$ cat src/rtl/vls_sequencer_if.sv
// Request, memory-bus and vector-serial-port signals between the opcode decoder/memory side and vls_sequencer.
// master drives requests and read data; slave (the sequencer) drives strobes, addresses and write data.
interface vls_sequencer_if #(
    parameter int AW = 16,
    parameter int DW = 16
);
    logic          Start;
    logic          Op;
    logic [AW-1:0] BaseAddr;
    logic [2:0]    VRegSel;
    logic          Busy;
    logic          Done;
    logic [AW-1:0] Addr;
    logic          RD;
    logic          WR;
    logic [DW-1:0] DataOut;
    logic [DW-1:0] DataIn;
    logic [2:0]    vAddr;
    logic [3:0]    vElem;
    logic          vRD_s;
    logic          vWR_s;
    logic [DW-1:0] vInS;
    logic [DW-1:0] vOutS;

    modport master (
        output Start, Op, BaseAddr, VRegSel, DataIn, vOutS,
        input  Busy, Done, Addr, RD, WR, DataOut, vAddr, vElem, vRD_s, vWR_s, vInS
    );

    modport slave (
        input  Start, Op, BaseAddr, VRegSel, DataIn, vOutS,
        output Busy, Done, Addr, RD, WR, DataOut, vAddr, vElem, vRD_s, vWR_s, vInS
    );
endinterface

$ cat src/rtl/vls_sequencer.sv
// Vector load/store sequencer: moves NELEM elements between memory and a vector register's serial port.
// Busy for NELEM+1 cycles after Start (Done in the last); no backpressure, Start while Busy is dropped.
module vls_sequencer #(
    parameter int NELEM = 16,
    parameter int AW    = 16,
    parameter int DW    = 16
) (
    input  logic          Clk1,
    input  logic          Reset,
    vls_sequencer_if.slave bus
);
    localparam int KW = $clog2(NELEM) + 1;

    typedef enum logic [1:0] {
        S_IDLE,
        S_LOAD,
        S_STORE,
        S_TAIL
    } state_t;

    state_t        state_q;
    logic [KW-1:0] k_q;
    logic [KW-1:0] k_d;
    logic [KW-1:0] km1;
    logic          op_q;
    logic [AW-1:0] base_q;
    logic [2:0]    vreg_q;
    logic          last_k;

    logic          rd;
    logic          wr;
    logic          vrd;
    logic          vwr;
    logic [AW-1:0] addr;
    logic [3:0]    velem;
    logic [DW-1:0] wr_dat;
    logic [DW-1:0] vin_dat;

    assign k_d    = k_q + KW'(1);
    assign km1    = k_q - KW'(1);
    assign last_k = (k_q == KW'(NELEM - 1));

    // k runs on to NELEM in TAIL so the trailing write reuses the k-1 decode path.
    always_ff @(posedge Clk1 or negedge Reset) begin
        if (!Reset) begin
            state_q <= S_IDLE;
            k_q     <= '0;
            op_q    <= 1'b0;
            base_q  <= '0;
            vreg_q  <= '0;
        end else begin
            case (state_q)
                S_IDLE: begin
                    if (bus.Start) begin
                        op_q    <= bus.Op;
                        base_q  <= bus.BaseAddr;
                        vreg_q  <= bus.VRegSel;
                        k_q     <= '0;
                        state_q <= bus.Op ? S_STORE : S_LOAD;
                    end
                end
                S_LOAD, S_STORE: begin
                    k_q <= k_d;
                    if (last_k) begin
                        state_q <= S_TAIL;
                    end
                end
                S_TAIL: begin
                    k_q     <= '0;
                    state_q <= S_IDLE;
                end
                default: begin
                    k_q     <= '0;
                    state_q <= S_IDLE;
                end
            endcase
        end
    end

    always_comb begin
        rd    = (state_q == S_LOAD);
        vrd   = (state_q == S_STORE);
        vwr   = ((state_q == S_LOAD) && (k_q != '0)) || ((state_q == S_TAIL) && !op_q);
        wr    = ((state_q == S_STORE) && (k_q != '0)) || ((state_q == S_TAIL) && op_q);
        addr  = '0;
        velem = '0;
        if (rd) begin
            addr = base_q + AW'(k_q);
        end else if (wr) begin
            addr = base_q + AW'(km1);
        end
        if (vrd) begin
            velem = 4'(k_q);
        end else if (vwr) begin
            velem = 4'(km1);
        end
    end

    // Data paths are straight wires, held at zero outside their strobe so idle/reset buses read 0.
    assign wr_dat  = wr  ? bus.vOutS  : '0;
    assign vin_dat = vwr ? bus.DataIn : '0;

    assign bus.Busy    = (state_q != S_IDLE);
    assign bus.Done    = (state_q == S_TAIL);
    assign bus.RD      = rd;
    assign bus.WR      = wr;
    assign bus.vRD_s   = vrd;
    assign bus.vWR_s   = vwr;
    assign bus.Addr    = addr;
    assign bus.vElem   = velem;
    assign bus.vAddr   = (state_q != S_IDLE) ? vreg_q : 3'd0;
    assign bus.DataOut = wr_dat;
    assign bus.vInS    = vin_dat;
endmodule

$ cat src/flat_wrapper.sv
// flat-port wrapper written by rule: the top's interface ports become plain ports
module vls_sequencer_flat 
#(
    parameter int NELEM = 16,
    parameter int AW    = 16,
    parameter int DW    = 16
)
  (Clk1, Reset, bus_Start, bus_Op, bus_BaseAddr, bus_VRegSel, bus_DataIn, bus_vOutS, bus_Busy, bus_Done, bus_Addr, bus_RD, bus_WR, bus_DataOut, bus_vAddr, bus_vElem, bus_vRD_s, bus_vWR_s, bus_vInS);
  vls_sequencer_if #(.AW(AW), .DW(DW)) bus_i ();
  input  logic Clk1;
  input  logic Reset;
  input wire logic [$bits(bus_i.Start)-1:0] bus_Start;
  input wire logic [$bits(bus_i.Op)-1:0] bus_Op;
  input wire logic [$bits(bus_i.BaseAddr)-1:0] bus_BaseAddr;
  input wire logic [$bits(bus_i.VRegSel)-1:0] bus_VRegSel;
  input wire logic [$bits(bus_i.DataIn)-1:0] bus_DataIn;
  input wire logic [$bits(bus_i.vOutS)-1:0] bus_vOutS;
  output wire logic [$bits(bus_i.Busy)-1:0] bus_Busy;
  output wire logic [$bits(bus_i.Done)-1:0] bus_Done;
  output wire logic [$bits(bus_i.Addr)-1:0] bus_Addr;
  output wire logic [$bits(bus_i.RD)-1:0] bus_RD;
  output wire logic [$bits(bus_i.WR)-1:0] bus_WR;
  output wire logic [$bits(bus_i.DataOut)-1:0] bus_DataOut;
  output wire logic [$bits(bus_i.vAddr)-1:0] bus_vAddr;
  output wire logic [$bits(bus_i.vElem)-1:0] bus_vElem;
  output wire logic [$bits(bus_i.vRD_s)-1:0] bus_vRD_s;
  output wire logic [$bits(bus_i.vWR_s)-1:0] bus_vWR_s;
  output wire logic [$bits(bus_i.vInS)-1:0] bus_vInS;
  assign bus_i.Start = bus_Start;
  assign bus_i.Op = bus_Op;
  assign bus_i.BaseAddr = bus_BaseAddr;
  assign bus_i.VRegSel = bus_VRegSel;
  assign bus_i.DataIn = bus_DataIn;
  assign bus_i.vOutS = bus_vOutS;
  assign bus_Busy = bus_i.Busy;
  assign bus_Done = bus_i.Done;
  assign bus_Addr = bus_i.Addr;
  assign bus_RD = bus_i.RD;
  assign bus_WR = bus_i.WR;
  assign bus_DataOut = bus_i.DataOut;
  assign bus_vAddr = bus_i.vAddr;
  assign bus_vElem = bus_i.vElem;
  assign bus_vRD_s = bus_i.vRD_s;
  assign bus_vWR_s = bus_i.vWR_s;
  assign bus_vInS = bus_i.vInS;
  vls_sequencer #(.NELEM(NELEM), .AW(AW), .DW(DW)) u_core (.Clk1(Clk1), .Reset(Reset), .bus(bus_i));
endmodule
$ cat config.mk
export PLATFORM = asap7
export DESIGN_NAME = vls_sequencer_flat
export DESIGN_NICKNAME = d
export VERILOG_FILES = /design/src/rtl/vls_sequencer_if.sv /design/src/rtl/vls_sequencer.sv /design/src/flat_wrapper.sv
export SDC_FILE = /design/constraint.sdc
export NUM_CORES = 1
export LEC_CHECK = 0
export BUFFER_PORTS_ARGS = -buffer_cell BUFx2_ASAP7_75t_R
export CORE_MARGIN = 1.2
export CORE_UTILIZATION = 52
export CORNER = BC
export CTS_BUF_LIST = BUFx8_ASAP7_75t_R
export DETAILED_ROUTE_END_ITERATION = 7
export GPL_ROUTABILITY_DRIVEN = 0
export HOLD_SLACK_MARGIN = 2.0
export PLACE_DENSITY = 0.84
export RECOVER_POWER = 25
export SETUP_SLACK_MARGIN = 10.0
export SLEW_MARGIN = 5
export SYNTH_ARGS = -nofsm -noshare
export SYNTH_HDL_FRONTEND = slang
export SYNTH_SLANG_ARGS = --single-unit
$ cat constraint.sdc
# times in ps, capacitances in fF
create_clock -name Clk1 -period 390 [get_ports Clk1]
set_input_delay 39 -clock Clk1 [delete_from_list [all_inputs] [get_ports Clk1]]
set_output_delay 39 -clock Clk1 [all_outputs]
set_load 10 [all_outputs]
## Yosys cells after proc, flatten, opt, wreduce, memory -nomap -nowiden

Cells that the tools add are included.

| word-level totals | value |
|---|---|
| register bits | 27 |
| output and inout bits | 61 |
| word-level logic and storage cells | 41 |
| bits of input ports | 55 |

| cells by class | value |
|---|---|
| multiplexer cells | 13 |
| add/sub/neg operators | 4 |
| equality and inequality tests | 6 |
| reductions and logical operators | 13 |

Operators by type and width:

| operator | count |
|---|---|
| 16-bit two-way mux | 4 |
| 16-bit by 5-bit adder with 16-bit output | 2 |
| 5-bit case mux with 3 select lines | 1 |
| 4-bit two-way mux | 2 |
| 2-bit two-way mux | 3 |
| 2-bit case mux with 3 select lines | 1 |
| 5-bit by 1-bit adder with 5-bit output, second input constant | 1 |
| 5-bit by 4-bit equality test with 1-bit output, second input constant | 1 |
| 5-bit two-way mux | 1 |
| 5-bit nonzero test | 1 |
| 5-bit by 1-bit subtractor with 5-bit output, second input constant | 1 |
| 2-bit equality test, second input constant | 2 |
| 1-bit logical AND | 4 |
| 2-bit AND reduction | 2 |
| 3-bit two-way mux | 1 |
| 2-bit by 1-bit equality test with 1-bit output, second input constant | 1 |
| 2-bit zero test | 1 |
| 1-bit logical OR | 2 |
| 2-bit by 1-bit inequality test with 1-bit output, second input constant | 1 |
| 2-bit inequality test, second input constant | 1 |
| 2-bit nonzero test | 1 |
| 2-bit OR reduction | 1 |
| 1-bit zero test | 1 |

## Logic depth before layout (Yosys ltp)

Gate-level depths: netlist (run 1).

| logic depth | value |
|---|---|
| depth in word-level cells | 5 |
| depth in mapped cells | 12 |

## Least setup slack after synthesis (run 1)

OpenSTA, ideal clock, no wires.

| timing path | value |
|---|---|
| path kind | flip-flop to output port |
| from | register u_core.k_q[1] |
| to | output bus_Addr[14] |
| cell stages (with the launch flop) | 12 |
| arrival time | 305.8 ps |
| slack | 45.2 ps |
| required time | 351.0 ps |
| path through | DFFASRHQNx1 -> BUFx2 -> NAND2x1 -> OA21x2 -> AO21x1 -> FAx1 -> OA21x2 -> AO21x1 -> AO222x2 -> AOI22x1 -> OA21x2 -> NOR2x2 |

| on the way | value |
|---|---|
| longest elaborated chain between the ends | 5 |

RTL lines:

| item | line | RTL |
|---|---|---|
| start, declared | vls_sequencer.sv:22 | `logic [KW-1:0] k_q;` |
| start signal, assigned | vls_sequencer.sv:63 | `k_q <= k_d;` |
| parallel branches: the longest is 4 deep, another holds 16-bit by 5-bit adder with 16-bit output | -- |  |
| 16-bit two-way mux (*) | vls_sequencer.sv:87 | `if (rd) begin` |
| end, declared | flat_wrapper.sv:20 | `output wire logic [$bits(bus_i.Addr)-1:0] bus_Addr;` |

Every way passes the cells marked *.

## Worst setup path after layout (run 1)

| timing path | value |
|---|---|
| from | register u_core.k_q[0] |
| to | output bus_Addr[12] |

The elaborated chain is that of the path after synthesis.

==> results summary, run 1 <==
The flow ran to the end, and the final reports show no timing, DRC or antenna violations. The async set-or-reset flop fraction in the synthesized netlist came out at 100.0%. The normalized max-slew margin is 70.08%. The M3 layer wire length in the routed design is 416 um. The I/O pin count came out at 116. The total of max-cap violations came out at 0. The synthesized netlist contains 36 unique library cells. The die is 11.01 um wide. The slowest stage of the critical path is the DFFASRHQNx1 cell.

Registers take 10.24 sq um. The pre-antenna-repair detailed-routing pass consisted of 4 iterations. STA classifies the critical path startpoint as a flop.

Using the TritonRoute via totals, the vias-per-cell ratio works out to 6.602. After clock tree synthesis, the flow added hold-fix buffers numbering 0. The signal on the critical path passes through AO21x1, OA21x2, AO21x1, FAx1, OA21x2, AO21x1, AO222x2, AOI21x1, AO221x1, OA21x2, BUFx2.

The post-route M2 wirelength is 377 um. The M2 track demand over resource in global routing is 22.46%. The number of nets with antenna violations after detailed routing is 0. The number of cells on the worst hold path is 2. The total global routing track utilization is 8.886%.

The number of filler instances in the final layout came out at 409. For this block, the routed nets add up to 924 um of wire. After the first detailed-routing iteration, the DRC count stood at 88. The worst register-to-register path has a setup slack of 176 ps. In this run the worst path has a maximum fanout of 5. The CTS clock-pin slew for the worst setup and hold paths is 20 ps. The final net count is 503. IR analysis of the VDD net gives a maximum drop of 10.12 mV. The number of antenna diodes is 0. The total power density per cell area is 37410 mW/mm^2. The number of max-slew violations in the final report came out at 0. In this run the most used layer during global routing was M2. The worst path required time is 351 ps. The library cell with the largest summed area after synthesis is DFFASRHQNx1. The leading cell type in the layout, fill and taps excluded is BUFx2.

The maximum number of pins on one net before global-route repair is 32. By area the synthesized netlist is led by DFFASRHQNx1 27%, AND2x2 9.1%, AO21x1 7.9%. The actual slew at the worst max-slew pin is 95.74 ps. The number of buffers and inverters on the critical path is 1. Clock skew on the completed layout was measured at 2.235 ps. After technology mapping, the gate count stands at 312. The placeable core region came out at 71.41 sq um. The routed wirelength normalized by instance count came out at 1.830 um. The number of buffers inserted by port buffering is 115. The fmax is 2691 MHz.

The multi-input combinational cells in the finished layout cover a total of 24.83 sq um. The portion of the clock cycle consumed by the worst path in the final layout came out at 95.28%. The min-delay analysis places its worst path in the category in2reg. The minimum clock period is 371.6 ps. The y dimension of the die came out at 11.01 um. For this design the static power due to leakage is 0.02870 uW. Once the floorplan was initialized, standard cells occupied 54.00% of the core. The amount of wire on M4 after detailed routing is 96 um. The clock root buffer is BUFx8. The critical path is of the reg2out type. In this run the critical register-to-register path is launched from u_core.state_q[1]. The number of DRC violations after detailed routing came out at 0. The M3 track demand over resource is 16.48%.

The area growth from synthesis to layout is 28.05%. The first global-routing pass estimated 1460 um of wire. The clock reaches the later pin of the worst-skew pair after 36 ps.

The share of Yosys cell area claimed by the top area cell type is 26.54%. The synthesized area per cell is 0.1236 sq um. In this design, the stage delay of the slowest critical-path cell is 51 ps. The final count of hold timing violations is 0. For this design, the sink count on the clock tree is 27.

Among all flip-flop cells after synthesis, the most frequent one is DFFASRHQNx1. The worst hold path terminates at u_core.base_q[10]. The cell family with the largest share of critical-path delay is compound AO/OA/AOI/OAI gates. The final hold slack is 11.73 ps. The routing usage on M4 came out at 1.907%.

The startpoint of the most critical hold path is bus_BaseAddr[10]. The number of global-route vias before repair came out at 3108. The library cells used most frequently in the layout, excluding fill and tap cells, are 114 x BUFx2, 40 x AND2x2, 34 x AO21x1.

The number of warning messages in the yosys log is 1. The maximum level of the CTS H-tree came out at 1. The count of vias placed by the detailed router is 3334. The worst reg-to-reg path cell count is 5. The proportion of synthesized chip area in sequential cells came out at 26.54%.

In this run the critical register-to-register path is captured at u_core.base_q[5]. TritonCTS built the clock tree. The number of storage elements in the synthesis netlist is 27. The maximum clock insertion buffer count is 2. The number of standard-cell rows in the floorplan is 31. Adding up every negative setup slack in the final design gives 0 ps.

The cell area after synthesis came out at 38.56 sq um. The number of buffers inserted during clock tree synthesis came out at 3. Setup repair after global routing left no endpoint under its margin. Once detailed placement completed, the half-perimeter wirelength came to 742.4 um. The critical path arrival is 333 ps. The leftover overflow at the end of global routing came out at 0.

The proportion of layout cells with a drive suffix above 1 came out at 51.69%. STA classifies the critical path endpoint as an output pin. The die area came out at 121.2 sq um.

The count of endpoints failing setup in the final report is 0.
## per-stage QoR
step,total power [uW],area (sq um),setup slack [ps],util [%],cells
after floorplan,1570,39.70,45.15,-,338
after global placement,1746,48.36,49.56,67.72,497
after detailed placement,1755,48.36,43.86,67.72,497
after CTS,1838,49.16,11.12,68.84,503
after global routing,1900,49.38,10.38,69.15,505
final,1848,49.38,18.40,69.15,505
## layout make-up
type,instances,share of cell area (%)
Clock inverter,1,0.1771
Clock buffer,3,1.063
Multi-Input combinational cell,232,50.28
Tap cell,62,3.661
Tie cell,27,2.391
Timing Repair inverter,1,0.1181
Sequential cell,27,20.73
Inverter,25,2.332
Timing Repair Buffer,127,19.25
## sequential cells by signal (all words and copies together), names as in the netlist
register	flops
u_core.base_q	16
u_core.k_q	5
u_core.vreg_q	3
u_core.state_q	2
u_core.op_q	1
## synth_stat cells (all sizes together), types with 4 or more instances
| master | number |
|---|---|
| AO32 | 12 |
| OAI22 | 6 |
| INV | 25 |
| AND2 | 43 |
| AO221 | 4 |
| XNOR2 | 13 |
| OA211 | 6 |
| AO21 | 35 |
| AND3 | 8 |
| OR2 | 9 |
| NOR2 | 28 |
| OA21 | 13 |
| AOI22 | 5 |
| FA | 4 |
| OAI21 | 9 |
| BUF | 27 |
| OR3 | 8 |
| NAND2 | 11 |
| DFFASRHQN | 27 |
## where the power goes
part           internal [uW]  total, uW  switching (uW)
Clock                   36.7       72.0            35.3
Combinational            589       1510             920
Sequential               175        267            92.2
## worst max-delay path by stage
stage / cells past startpoint / from / slack, ps / endpoint
floorplan: 11 / u_core.k_q[1] / 45 / bus_Addr[14]
global placement: 11 / u_core.k_q[0] / 50 / bus_Addr[14]
detailed placement: 11 / u_core.k_q[0] / 44 / bus_Addr[14]
CTS: 11 / u_core.k_q[1] / 11 / bus_Addr[14]
global route: 11 / u_core.k_q[0] / 10 / bus_Addr[14]
finish: 11 / u_core.k_q[0] / 18 / bus_Addr[12]
## layer usage
layer	vias up	share of wire, %
M7	-	0
M6	0	0
M5	0	3.6
M4	38	10
M3	248	45
M2	1756	41
M1	1292	-
## what timing repair did
item                                    in CTS  in global routing
endpoints found under the setup margin       4                  6
resized for setup                            1                  4
pin swaps                                    3                  3
gates cloned                                 0                  1
setup buffers                                2                  1
## cell families after synthesis
logic type	Yosys count	share of synthesized area, %
AOI/OAI and AO/OA	98	28.43
xor gates and xnor gates	16	6.654
adders and majority gates	7	3.138
buffers and inverters	52	8.998
DFF	27	26.54
other	1	0.1134
and+or+nand+nor	111	26.12
Power figures use the tool's default switching activity.
==> run 2, diff against run 1 <==
==> constraint.sdc (replaced) <==
# times in ps, capacitances in fF
create_clock -name Clk1 -period 410 [get_ports Clk1]
set_input_delay 41 -clock Clk1 [delete_from_list [all_inputs] [get_ports Clk1]]
set_output_delay 41 -clock Clk1 [all_outputs]
set_load 10 [all_outputs]
==> run 2 against run 1 <==
  * Sequential power fell by 3%
  * Core utilization fell by 0.31 points
  * Global-route usage rose by 0.061 points
==> results summary, run 2 (synthesized netlist as in run 1, its figures left out) <==
The number of DRC violations after detailed routing came out at 0 (unchanged). The instance area after placement came to 48.27 sq um (was 48.36 sq um). The fmax is 2581 MHz. The path category of the worst min-delay check is in2async (was in2reg). The cell family with the largest share of critical-path delay is compound AO/OA/AOI/OAI gates (unchanged). The area of all placed cells without fillers is 49.16 sq um (was 49.38 sq um). The CTS clock-pin slew for the worst setup and hold paths came out at 15 ps (was 20 ps). The die area came out at 121.2 sq um (unchanged).

The clock sink count came out at 27 (unchanged). The y dimension of the die came out at 11.01 um (unchanged). Leading cell types in the layout, fill and taps excluded: 115 x BUFx2, 40 x AND2x2, 34 x AO21x1 (was 114 x BUFx2, 40 x AND2x2, 34 x AO21x1). The placeable core region was 71.41 sq um (unchanged). The top fanout value on the critical path came out at 7 (was 5). The layer carrying the most global-route usage is M2 (unchanged). The worst reg-to-reg path cell count came out at 5 (unchanged).

The buffers plus inverters on the worst setup path came out at 1 (unchanged). The total global routing track utilization is 8.947% (was 8.886%). The number of search-and-repair iterations in the first detailed-routing pass is 4 (unchanged). Ordered cell list for the critical path: NAND2x1, OA21x2, AO21x1, FAx1, OA21x2, AO21x1, AO222x2, AOI22x1, OA21x2, NOR2x2, BUFx3 (was AO21x1, OA21x2, AO21x1, FAx1, OA21x2, AO21x1, AO222x2, AOI21x1, AO221x1, OA21x2, BUFx2). The maximum clock insertion buffer count is 2 (unchanged).

The number of flip-flops under the largest register name is 16 (unchanged). The wire length of the first global-routing pass came out at 1458 um (was 1460 um). The post-route setup TNS came to 0 ps (unchanged). The horizontal extent of the die is 11.01 um (unchanged).

The minimum clock period came out at 387.5 ps. Largest registers: u_core.base_q: 16 flops, u_core.k_q: 5 flops, u_core.vreg_q: 3 flops (unchanged). The register with the most flip-flops is u_core.base_q (unchanged). The count of vias placed by the detailed router came out at 3377 (was 3334).

The maximum level of the CTS H-tree came out at 1 (unchanged). The routing usage on M4 is 1.907% (unchanged). The M3 track demand over resource was 17.18% (was 16.48%).

The routed wirelength normalized by instance count came out at 1.853 um (was 1.830 um). The final count of hold timing violations came out at 0 (unchanged). The starting density of the core is 54.00% (unchanged). The number of buffers inserted during clock tree synthesis came to 3 (unchanged). The cell at the slowest stage of the critical path is DFFASRHQNx1 (unchanged). The number of nets with antenna violations after detailed routing is 0 (unchanged). The area added between synthesis and finish was 27.49% (was 28.05%). The utilization of the core after routing came out at 68.84% (was 69.15%). The leakage dissipation came out at 0.02848 uW (was 0.02870 uW).

The count of endpoints failing setup in the final report was 0 (unchanged). The I/O pin count came to 116 (unchanged). The total of max-cap violations is 0 (unchanged). The worst path required time is 369 ps (was 351 ps). The overall routed net length is 932 um (was 924 um). The number of DRC markers in iteration 0 is 107 (was 88). RSZ-0062 raised after global routing: false (unchanged).

The proportion of layout cells with a drive suffix above 1 is 51.47% (was 51.69%). The leftover overflow at the end of global routing came to 0 (unchanged). The M2 track demand over resource in global routing came out at 22.10% (was 22.46%). The actual slew at the worst max-slew pin came to 94.20 ps (was 95.74 ps).

The clock root buffer was BUFx8 (unchanged). The start-to-end type of the worst setup path is reg2out (unchanged). The number of max-slew violations in the final report came out at 0 (unchanged).

The highest cell delay on the worst timing path came out at 60 ps (was 51 ps). The number of antenna diodes is 0 (unchanged). The TritonCTS clock tree is built (unchanged). The endpoint type of the worst setup path is an output pin (unchanged).

In the finished design, the share of the clock period the worst path needs comes to 94.50%. The nature of the critical path startpoint is a flop (unchanged). The total power density per cell area is 35520 mW/mm^2 (was 37410 mW/mm^2). The normalized max-slew margin was 70.56% (was 70.08%). The peak ir drop on the vdd network is 9.798 mV (was 10.12 mV). The number of global-route vias before repair was 2968 (was 3108). The detailed-placement wirelength estimate came out at 750.5 um (was 742.4 um). Result of the run: finished, final reports clean (unchanged). The number of standard-cell rows in the floorplan is 31 (unchanged).

The maximum number of pins on one net before global-route repair is 32 (unchanged). The number of buffers inserted by port buffering came out at 115 (unchanged). The final hold slack came out at 14.56 ps (was 11.73 ps).

The via density per instance was 6.714 (was 6.602). The clock latency reported for the late side of the worst-skew pair was 36 ps (about the same). Among the stages of the critical path, the cell type that occurs most often is OA21x2. The largest clock skew in the final design came out at 1.958 ps (was 2.235 ps). The leading cell type in the layout, fill and taps excluded was BUFx2 (unchanged). The final net count is 501 (was 503).

The path length in cells of the critical path is 11 (unchanged). The critical path arrival is 346 ps (was 333 ps).
## run 2: cell count changes in the layout (fill, tap and decap cells not counted), sizes merged
cell  delta
BUF      -1
INV      -1
## run 2: cell type report
cell class                 count  area (sq um)
timing repair buffer         126         9.346
tie                           27         1.181
clock buffer                   3        0.5249
sequential                    27         10.24
inverter                      25         1.152
fill                         402         22.25
multi-input combinational    232         24.83
clock inverter                 1       0.08748
tap                           62         1.808
## run 2: power breakdown
| part | switching [uW] | internal, uW | leakage [uW] |
|---|---|---|---|
| logic | 863 | 554 | 0.0249 |
| registers | 93.8 | 166 | 0.00308 |
| clock network | 34.1 | 34.9 | 0.000522 |
| total | 991 | 756 | 0.0285 |
## run 2: final timing paths
| path | start | to | slack (ps) |
|---|---|---|---|
| setup / recovery | u_core.k_q[1] | bus_Addr[14] | 23 |
| hold / removal | Reset | u_core.k_q[0] | 15 |
| setup reg to reg | u_core.state_q[1] | u_core.base_q[9] | 196 |
| hold reg to reg | u_core.vreg_q[1] | u_core.vreg_q[1] | 56 |
| max in group asynchronous | Reset | u_core.base_q[10] | 373 |
| min in group Clk1 | bus_BaseAddr[0] | u_core.base_q[0] | 16 |
## run 2: timing repair
item / CTS / global route
setup endpoints to repair: 0 / 5
hold buffers: 0 / 0
gates resized for setup: 0 / 2
setup buffers: 0 / 3
## run 2: worst reg2reg max path, stage delays in order (launching register included)
cell         delay, ps
DFFASRHQNx1         44
BUFx2               31
AND3x1              48
BUFx3               44
NOR2x1              25
AO21x1              18
## run 2: metal layers
| layer | up-vias | wire, um | share of wire (%) |
|---|---|---|---|
| M7 | - | 0 | 0 |
| M6 | 0 | 0 | 0 |
| M5 | 0 | 30 | 3.2 |
| M4 | 34 | 98 | 11 |
| M3 | 243 | 423 | 45 |
| M2 | 1813 | 380 | 41 |
| M1 | 1287 | - | - |
## run 2: through the flow
step | setup WS, ps | std cells | total power [uW]
floorplan | 63.15 | 338 | 1493
global placement | 57.59 | 496 | 1657
detailed placement | 52.75 | 496 | 1667
CTS | 12.46 | 500 | 1737
global route | 13.11 | 503 | 1795
finish | 22.54 | 503 | 1746
